--- src/rtl/axis_pkg.sv ---
// Shared helpers for the AXI-Stream width converters: lane-mask arithmetic,
// lane slicing and the converter occupancy state.
package axis_pkg;

  localparam int MAX_LANES = 64;

  typedef enum logic {
    ST_IDLE = 1'b0,
    ST_BUSY = 1'b1
  } state_t;

  // True when exactly one lane bit is set; callers zero-extend their mask to MAX_LANES.
  function automatic logic onehot_count_is_one(input logic [MAX_LANES-1:0] mask);
    return (mask != '0) && ((mask & (mask - MAX_LANES'(1))) == '0);
  endfunction

  // Bit offset of a lane inside a wide word.
  function automatic int lane_base(input int lane, input int width);
    return lane * width;
  endfunction

endpackage

--- src/rtl/axis_lane_prio_enc.sv ---
// Picks the next lane to emit from a lane mask: lowest set bit when LSB_FIRST,
// highest otherwise. With an empty mask the index parks on the first lane of that order.
module axis_lane_prio_enc #(
  parameter int DATA_RATIO = 8,
  parameter bit LSB_FIRST  = 1'b1,
  localparam int IDX_W     = $clog2(DATA_RATIO)
) (
  input  logic [DATA_RATIO-1:0] mask,
  output logic [IDX_W-1:0]      index,
  output logic                  found
);

  always_comb begin
    index = LSB_FIRST ? '0 : IDX_W'(DATA_RATIO - 1);
    found = 1'b0;
    if (LSB_FIRST) begin
      for (int i = DATA_RATIO - 1; i >= 0; i--) begin
        if (mask[i]) begin
          index = IDX_W'(i);
          found = 1'b1;
        end
      end
    end else begin
      for (int i = 0; i < DATA_RATIO; i++) begin
        if (mask[i]) begin
          index = IDX_W'(i);
          found = 1'b1;
        end
      end
    end
  end

endmodule

--- src/rtl/axis_keep_downsizer.sv ---
// AXI-Stream downsizer: one wide beat of DATA_RATIO lanes becomes one narrow beat
// per kept lane, with a single hold register and a load-through path for zero bubbles.
module axis_keep_downsizer
  import axis_pkg::*;
#(
  parameter int DATA_WIDTH    = 8,
  parameter int DATA_RATIO    = 8,
  parameter int USER_WIDTH    = 1,
  parameter bit LSB_FIRST     = 1'b1,
  localparam int S_DATA_WIDTH = DATA_RATIO * DATA_WIDTH
) (
  input  logic                    aclk,
  input  logic                    areset,
  input  logic [S_DATA_WIDTH-1:0] s_axis_tdata,
  input  logic [DATA_RATIO-1:0]   s_axis_tkeep,
  input  logic [USER_WIDTH-1:0]   s_axis_tuser,
  input  logic                    s_axis_tvalid,
  input  logic                    s_axis_tlast,
  output logic                    s_axis_tready,
  output logic [DATA_WIDTH-1:0]   m_axis_tdata,
  output logic                    m_axis_tkeep,
  output logic [USER_WIDTH-1:0]   m_axis_tuser,
  output logic                    m_axis_tvalid,
  output logic                    m_axis_tlast,
  input  logic                    m_axis_tready
);

  localparam int IDX_W = $clog2(DATA_RATIO);

  // Handshakes: a beat moves on a port at a rising edge where its valid and ready are both high.
  typedef struct packed {
    logic [S_DATA_WIDTH-1:0] data;
    logic [DATA_RATIO-1:0]   mask;
    logic [USER_WIDTH-1:0]   user;
    logic                    last;
    logic                    nullterm;
  } hold_t;

  hold_t                 hold_q;
  state_t                state;
  logic [IDX_W-1:0]      lane_idx;
  logic                  lane_found;
  logic [DATA_RATIO-1:0] lane_bit;
  logic                  final_beat;
  logic                  m_hs;
  logic                  s_hs;
  logic                  s_load;

  axis_lane_prio_enc #(
    .DATA_RATIO (DATA_RATIO),
    .LSB_FIRST  (LSB_FIRST)
  ) u_prio_enc (
    .mask  (hold_q.mask),
    .index (lane_idx),
    .found (lane_found)
  );

  assign state      = (lane_found || hold_q.nullterm) ? ST_BUSY : ST_IDLE;
  assign final_beat = hold_q.nullterm || onehot_count_is_one(MAX_LANES'(hold_q.mask));
  assign lane_bit   = {{(DATA_RATIO-1){1'b0}}, 1'b1} << lane_idx;

  assign m_axis_tvalid = (state == ST_BUSY);
  assign m_axis_tdata  = hold_q.data[lane_base(int'(lane_idx), DATA_WIDTH) +: DATA_WIDTH];
  assign m_axis_tkeep  = ~hold_q.nullterm;
  assign m_axis_tuser  = hold_q.user;
  assign m_axis_tlast  = hold_q.last && final_beat;

  assign m_hs          = m_axis_tvalid && m_axis_tready;
  // Load-through: the next wide beat enters on the edge the final narrow beat leaves.
  assign s_axis_tready = (state == ST_IDLE) || (m_hs && final_beat);
  assign s_hs          = s_axis_tvalid && s_axis_tready;
  // A null beat without tlast carries nothing and is swallowed.
  assign s_load        = s_hs && ((s_axis_tkeep != '0) || s_axis_tlast);

  always_ff @(posedge aclk) begin
    if (areset) begin
      hold_q.mask     <= '0;
      hold_q.nullterm <= 1'b0;
      hold_q.last     <= 1'b0;
    end else begin
      if (m_hs) begin
        hold_q.mask     <= hold_q.mask & ~lane_bit;
        hold_q.nullterm <= 1'b0;
      end
      if (s_load) begin
        hold_q.data     <= s_axis_tdata;
        hold_q.user     <= s_axis_tuser;
        hold_q.last     <= s_axis_tlast;
        hold_q.mask     <= s_axis_tkeep;
        hold_q.nullterm <= (s_axis_tkeep == '0);
      end
    end
  end

endmodule

--- config.mk ---
export PLATFORM = asap7
export DESIGN_NAME = axis_keep_downsizer
export DESIGN_NICKNAME = d
export VERILOG_FILES = /design/src/rtl/axis_pkg.sv /design/src/rtl/axis_lane_prio_enc.sv /design/src/rtl/axis_keep_downsizer.sv
export SDC_FILE = /design/constraint.sdc
export NUM_CORES = 1
export LEC_CHECK = 0
export BUFFER_PORTS_ARGS = -buffer_cell BUFx2_ASAP7_75t_R
export CORE_ASPECT_RATIO = 2
export CORE_MARGIN = 1
export CORE_UTILIZATION = 35
export CORNER = WC
export CTS_BUF_LIST = BUFx4_ASAP7_75t_R BUFx8_ASAP7_75t_R
export DETAILED_ROUTE_END_ITERATION = 12
export GPL_ROUTABILITY_DRIVEN = 0
export PLACE_DENSITY = 0.68
export SYNTH_ARGS = -nofsm -noshare
export SYNTH_HDL_FRONTEND = slang
export SYNTH_SLANG_ARGS = --single-unit
--- constraint.sdc ---
# times in ps, capacitances in fF
create_clock -name aclk -period 532 [get_ports aclk]
set_input_delay 0 -clock aclk [delete_from_list [all_inputs] [get_ports aclk]]
set_output_delay 0 -clock aclk [all_outputs]
set_load 1 [all_outputs]
==> impl_metrics.ini, run 1 <==
[route]
wl_m3_um = 828
routed_via_density = 5.74
vias = 5180
drt-initial-drc-count = 66
drt-pass1-iter-count = 4
wl_m4_um = 72
routedWlPerCell_um = 1.66
drc_errors = 0
wl_m2_um = 499
finalWirelength_mm = 1.50
antenna_left = 0

[synthesis]
synthDistinctLibCells = 31
netlist_top_cells_area = DFFHQNx1 35%, AND2x4 9.6%, AO21x2 6.5%, NAND2x1 5.5%, AO21x1 4.6%
syn_area_per_cell_um2 = 0.131
ys_warn_count = 1
synth-compound-area-share_pct = 26.2
synth.most_common_cell = DFFHQNx1
synth_common_cells = 75 x DFFHQNx1, 53 x INVx1, 41 x AND2x4
synthXorXnorAreaFrac_pct = 0.257
ys_seq_elements = 75
synth_top_area_share_pct = 35.1
synth_nets = 553
synth_comb_area_leader = compound AO/OA/AOI/OAI gates
ys_seq_area_share_pct = 35.1
yosys.area_share.simple_pct = 26.0
synthArstFlopShare_pct = 0
synth_cells = 475
syn-cell-area_um2 = 62.3
synth_top_cell_by_area = DFFHQNx1
synthFlopType = DFFHQNx1
synth_fa_ha_area_share_pct = 0.210

[critical_path]
cp_cell_sequence = BUFx6f, AO21x1, AO21x1, AO21x2, BUFx6f, AND4x1, OR3x1, OA211x2, BUFx3
critical_path_class = flip-flop to primary output
crit_required_ps = 532
path_buf_inv = 3
crit_cells = 9
crit_path_end_kind = primary output
cp_max_fo = 6
start_kind = flip-flop
cpMaxStageDelayCell = DFFHQNx1
r2r_cells = 9
worst_path_dominant_cell_family = compound AO/OA/AOI/OAI gates
cpPeakStageDelay_ps = 90
crit_arrival_ps = 560

[placed_design]
pre_cts_ws_ps = -2.12
port_buffers = 90
placed_cell_area_um2 = 70.2
dp_hpwl_mm = 1.07

[global_route]
grt_pass1_wl_mm = 2.33
gr-total-overflow = 0
globalRouteTotalUtil_pct = 7.54
grt_pass1_vias = 5201
grt_max_degree = 43

[floorplanning]
rows = 69
die_area_um2 = 239
ioPinCount = 91
core_region_area_um2 = 175
die_y_um = 20.9
die_w_um = 11.4
start_util_pct = 35.6

[timing]
hold_viol = 0
tightest_slew_ps = 121
max_freq_mhz = 1790
slew_viol_final = 0
setup_slack_ps = -27.7
slew_headroom_pct = 62.3
period_needed_ps = 560
skew_ps = 6.76
rsz0062_at_grt = yes
final-setup-viol-count = 8
period_share_pct = 105

[clocking]
clk_pin_slew_ps = 37
clock_path_buffers = 2
tritoncts = built
cts_root_buf = BUFx4
clk_latency_ps = 94
cts_sinks = 75
cts_max_level = 3
cts_buffers = 9

[final_layout]
multi_input_area_um2 = 33.2
fin_area_um2 = 87.6
n_fill_cell = 926
drive_gt1_share_pct = 58.8
antennaDiodeCount = 0
register_area_um2 = 21.9
layout.nets = 837
area_growth_pct = 40.5
postLayoutCoreUtil_pct = 50.1

[status]
status = complete, but fails checks
violations = setup timing

[job]
maxCapViolCount = 0

[hold_path]
hold_class = primary input to flip-flop
hold_depth = 5
==> tightest hold or removal path, stage by stage <==
cell	delay, ps
BUFx2	19
BUFx2	23
BUFx2	25
BUFx2	39
AOI21x1	18
==> registers in the layout, indices dropped and copies added (netlist names) <==
register / flops
m_axis_tuser: 1
hold_q: 74
==> worst paths after layout <==
path	from	endpoint	slack, ps
worst min register to register	hold_q[51]$_DFFE_PP_	hold_q[51]$_DFFE_PP_	77
worst min-delay path	areset	hold_q[5]$_SDFFE_PP0P_	5
worst max-delay path	hold_q[9]$_SDFFE_PP0P_	m_axis_tdata[6]	-28
worst max register to register	hold_q[6]$_SDFFE_PP0P_	hold_q[35]$_DFFE_PP_	7
==> through the flow <==
step	hold WS (ps)	TNS (ps)	std cells
5_1_grt	1.73	-357	902
3_5_place_dp	40.2	-2.27	687
3_3_place_gp	39.3	0	687
4_1_cts	-63.2	-223	864
2_1_floorplan	10.8	0	475
6_report	5.00	-191	902
==> logic make-up after synthesis <==
| kind of cell | count (synthesis) |
|---|---|
| fa+ha+maj | 1 |
| buf+inv | 98 |
| flops | 75 |
| compound gates | 148 |
| simple gates | 152 |
| xor+xnor | 1 |
==> cell type report <==
class	count	share of cell area, %
clock buffer	9	1.05
timing repair buffer	317	28.3
clock inverter	7	0.599
sequential	75	25.0
multi-input combinational	303	37.9
inverter	53	2.65
tap	138	4.59
==> cells in the final DEF (no fill, tap or decap), types with 17 or more instances in the layout <==
cell	netlist	routed
NAND2x1	39	38
INVx1	53	53
AND3x1	21	21
BUFx2	30	290
OAI21x1	24	24
DFFHQNx1	75	74
AO21x1	33	32
OR3x1	24	24
AO21x2	40	42
OA211x2	17	17
AND2x4	41	42
==> what timing repair did <==
action,in CTS,in global routing
pin swaps,8,2
hold buffers,145,38
cloned,2,0
gates resized for setup,32,8
hold endpoints to repair,75,38
setup endpoints to repair,45,72
setup buffers,14,0
==> routing by layer <==
layer / up-vias / share of wire [%] / GRT usage (%)
M2: 2697 / 33 / 13.3
M6: 0 / 0 / 0
M3: 235 / 55 / 17.5
M5: 2 / 6.6 / 3.95
M1: 2166 / - / -
M7: - / 0 / 0
M4: 80 / 4.8 / 1.66
Power of run 1 is not shown: default switching activity piles up to over one toggle a cycle in this logic, so the estimate is an artifact.
==> inputs of run 2 (changes only) <==
Settings changed: SETUP_SLACK_MARGIN from default to 5.0.
==> run 2 against run 1 <==
Compared with the run above:
- the flow still finishes with violations (setup timing)
- final cell count rose by 1.9%
- fmax fell by 1.4%
- clock-buffer cell count did not move
- critical path depth did not move
- critical path type unchanged
==> impl_metrics.ini, run 2 (synthesis results as in run 1) <==
[final_layout]
layout_commonest_cell = BUFx2
layout.nets = 854
drive_gt1_share_pct = 59.7
antennaDiodeCount = 0
largest_reg_flops = 74
area_growth_pct = 44.6
mostFrequentLayoutCells = 289 x BUFx2, 74 x DFFHQNx1, 53 x INVx1, 42 x AO21x2, 42 x AND2x4
regMostFlops = hold_q
stdcell_count = 919

[route]
antenna_left = 0
drt-initial-drc-count = 50
routed_via_density = 5.73
drc_errors = 0
finalWirelength_mm = 1.57
routedWlPerCell_um = 1.70
vias = 5268
drt-pass1-iter-count = 4

[clocking]
clk_latency_ps = 94
cts_max_level = 3
cts_root_buf = BUFx4
cts_sinks = 75
cts_buffers = 9
clk_pin_slew_ps = 37
tritoncts = built
clock_path_buffers = 2

[timing]
setup_slack_ps = -35.5
max_freq_mhz = 1760
slew_viol_final = 0
period_share_pct = 107
tightest_slew_ps = 122
hold_viol = 0
final-setup-viol-count = 8
skew_ps = 7.00
rsz0062_at_grt = yes
period_needed_ps = 568
slew_headroom_pct = 61.8

[critical_path]
endpoint = m_axis_tdata[6]
r2r_slack_ps = 8
path_buf_inv = 3
reg2reg_from = hold_q[3]$_SDFFE_PP0P_
worst_path_dominant_cell_family = compound AO/OA/AOI/OAI gates
start_kind = flip-flop
crit_required_ps = 532
reg2reg_to = hold_q[54]$_DFFE_PP_
cpMaxStageDelayCell = DFFHQNx1
cp_max_fo = 8
crit_path_end_kind = primary output
crit_arrival_ps = 568
cp_common_cell = AO21x1
critical_path_class = flip-flop to primary output
crit_cells = 9
crit_path_start = hold_q[8]$_SDFFE_PP0P_
cpPeakStageDelay_ps = 98
cp_cell_sequence = INVx1, AO21x1, AO21x1, AO21x2, BUFx6f, AND4x1, OR3x1, OA211x2, BUFx3
r2r_cells = 11

[floorplanning]
ioPinCount = 91
die_y_um = 20.9
die_area_um2 = 239
core_region_area_um2 = 175
rows = 69
start_util_pct = 35.6
die_w_um = 11.4

[hold_path]
hold_class = primary input to flip-flop

[global_route]
grt_pass1_vias = 5256
gr-total-overflow = 0
grt_max_degree = 43
grt_pass1_wl_mm = 2.35
globalRouteTotalUtil_pct = 7.66

[placed_design]
dp_hpwl_mm = 1.07
dp_cells = 687
port_buffers = 90

[status]
violations = setup timing
status = complete, but fails checks

[job]
maxCapViolCount = 0
run 2: cell count changes in the layout (fill, tap and decap cells not counted):
cell | before | now
BUFx3 | 12 | 20
BUFx6f | 10 | 15
BUFx12f | 3 | 7
BUFx2 | 290 | 289
BUFx4 | 9 | 10
run 2: layer usage:
metal	up-vias	GRT usage, %	part of all wire (%)	routed length [um]
M1	2200	-	-	-
M2	2735	13.2	33	509
M3	261	18.0	57	886
M4	72	1.68	5.3	83
M5	0	3.92	5.5	86
M6	0	0	0	0
M7	-	0	0	0
run 2: final cells by class:
type	instances	area [um2]
Sequential cell	75	21.9
Clock inverter	7	0.525
Timing Repair Buffer	334	27.3
Inverter	53	2.32
Tap cell	138	4.02
Clock buffer	9	0.919
Fill cell	914	84.9
Multi-Input combinational cell	303	33.2
run 2: worst min-delay path by stage:
stage                                 from                endpoint  depth (start not counted)  slack (ps)
after global placement              areset  hold_q[4]$_SDFFE_PP0P_                          2          39
after floorplan           s_axis_tdata[32]    hold_q[43]$_DFFE_PP_                          2          11
after detailed placement            areset  hold_q[4]$_SDFFE_PP0P_                          2          40
after global routing         m_axis_tready  hold_q[0]$_SDFFE_PP0P_                          5        -0.2
final                        m_axis_tready  hold_q[0]$_SDFFE_PP0P_                          5           3
after CTS                  s_axis_tkeep[1]  hold_q[4]$_SDFFE_PP0P_                          3         -63
run 2: per-stage QoR:
step	hold slack [ps]	setup WS, ps	utilization, %	setup TNS [ps]	cell area, um2
floorplan	10.8	7.51	-	0	62.3
global placement	39.3	5.11	40.1	0	70.2
detailed placement	40.2	-2.12	40.1	-2.27	70.2
CTS	-63.2	-30.7	48.4	-223	84.7
global route	-0.197	-52.4	51.5	-385	90.1
finish	3.19	-35.5	51.5	-237	90.1
run 2: tightest hold or removal path, cell delays in order:
cell and delay, ps:
BUFx2 19, BUFx2 28, INVx1 16, AO22x1 31, AND2x2 28
run 2: repair_timing:
item / in CTS / in global routing
endpoints found under the setup margin: 56 / 72
hold buffers: 146 / 37
gates cloned: 2 / 7
setup buffers: 14 / 11
pin swaps: 8 / 8
resized for setup: 32 / 38
hold endpoints to repair: 75 / 31
Power of run 2 is left out for the same reason.
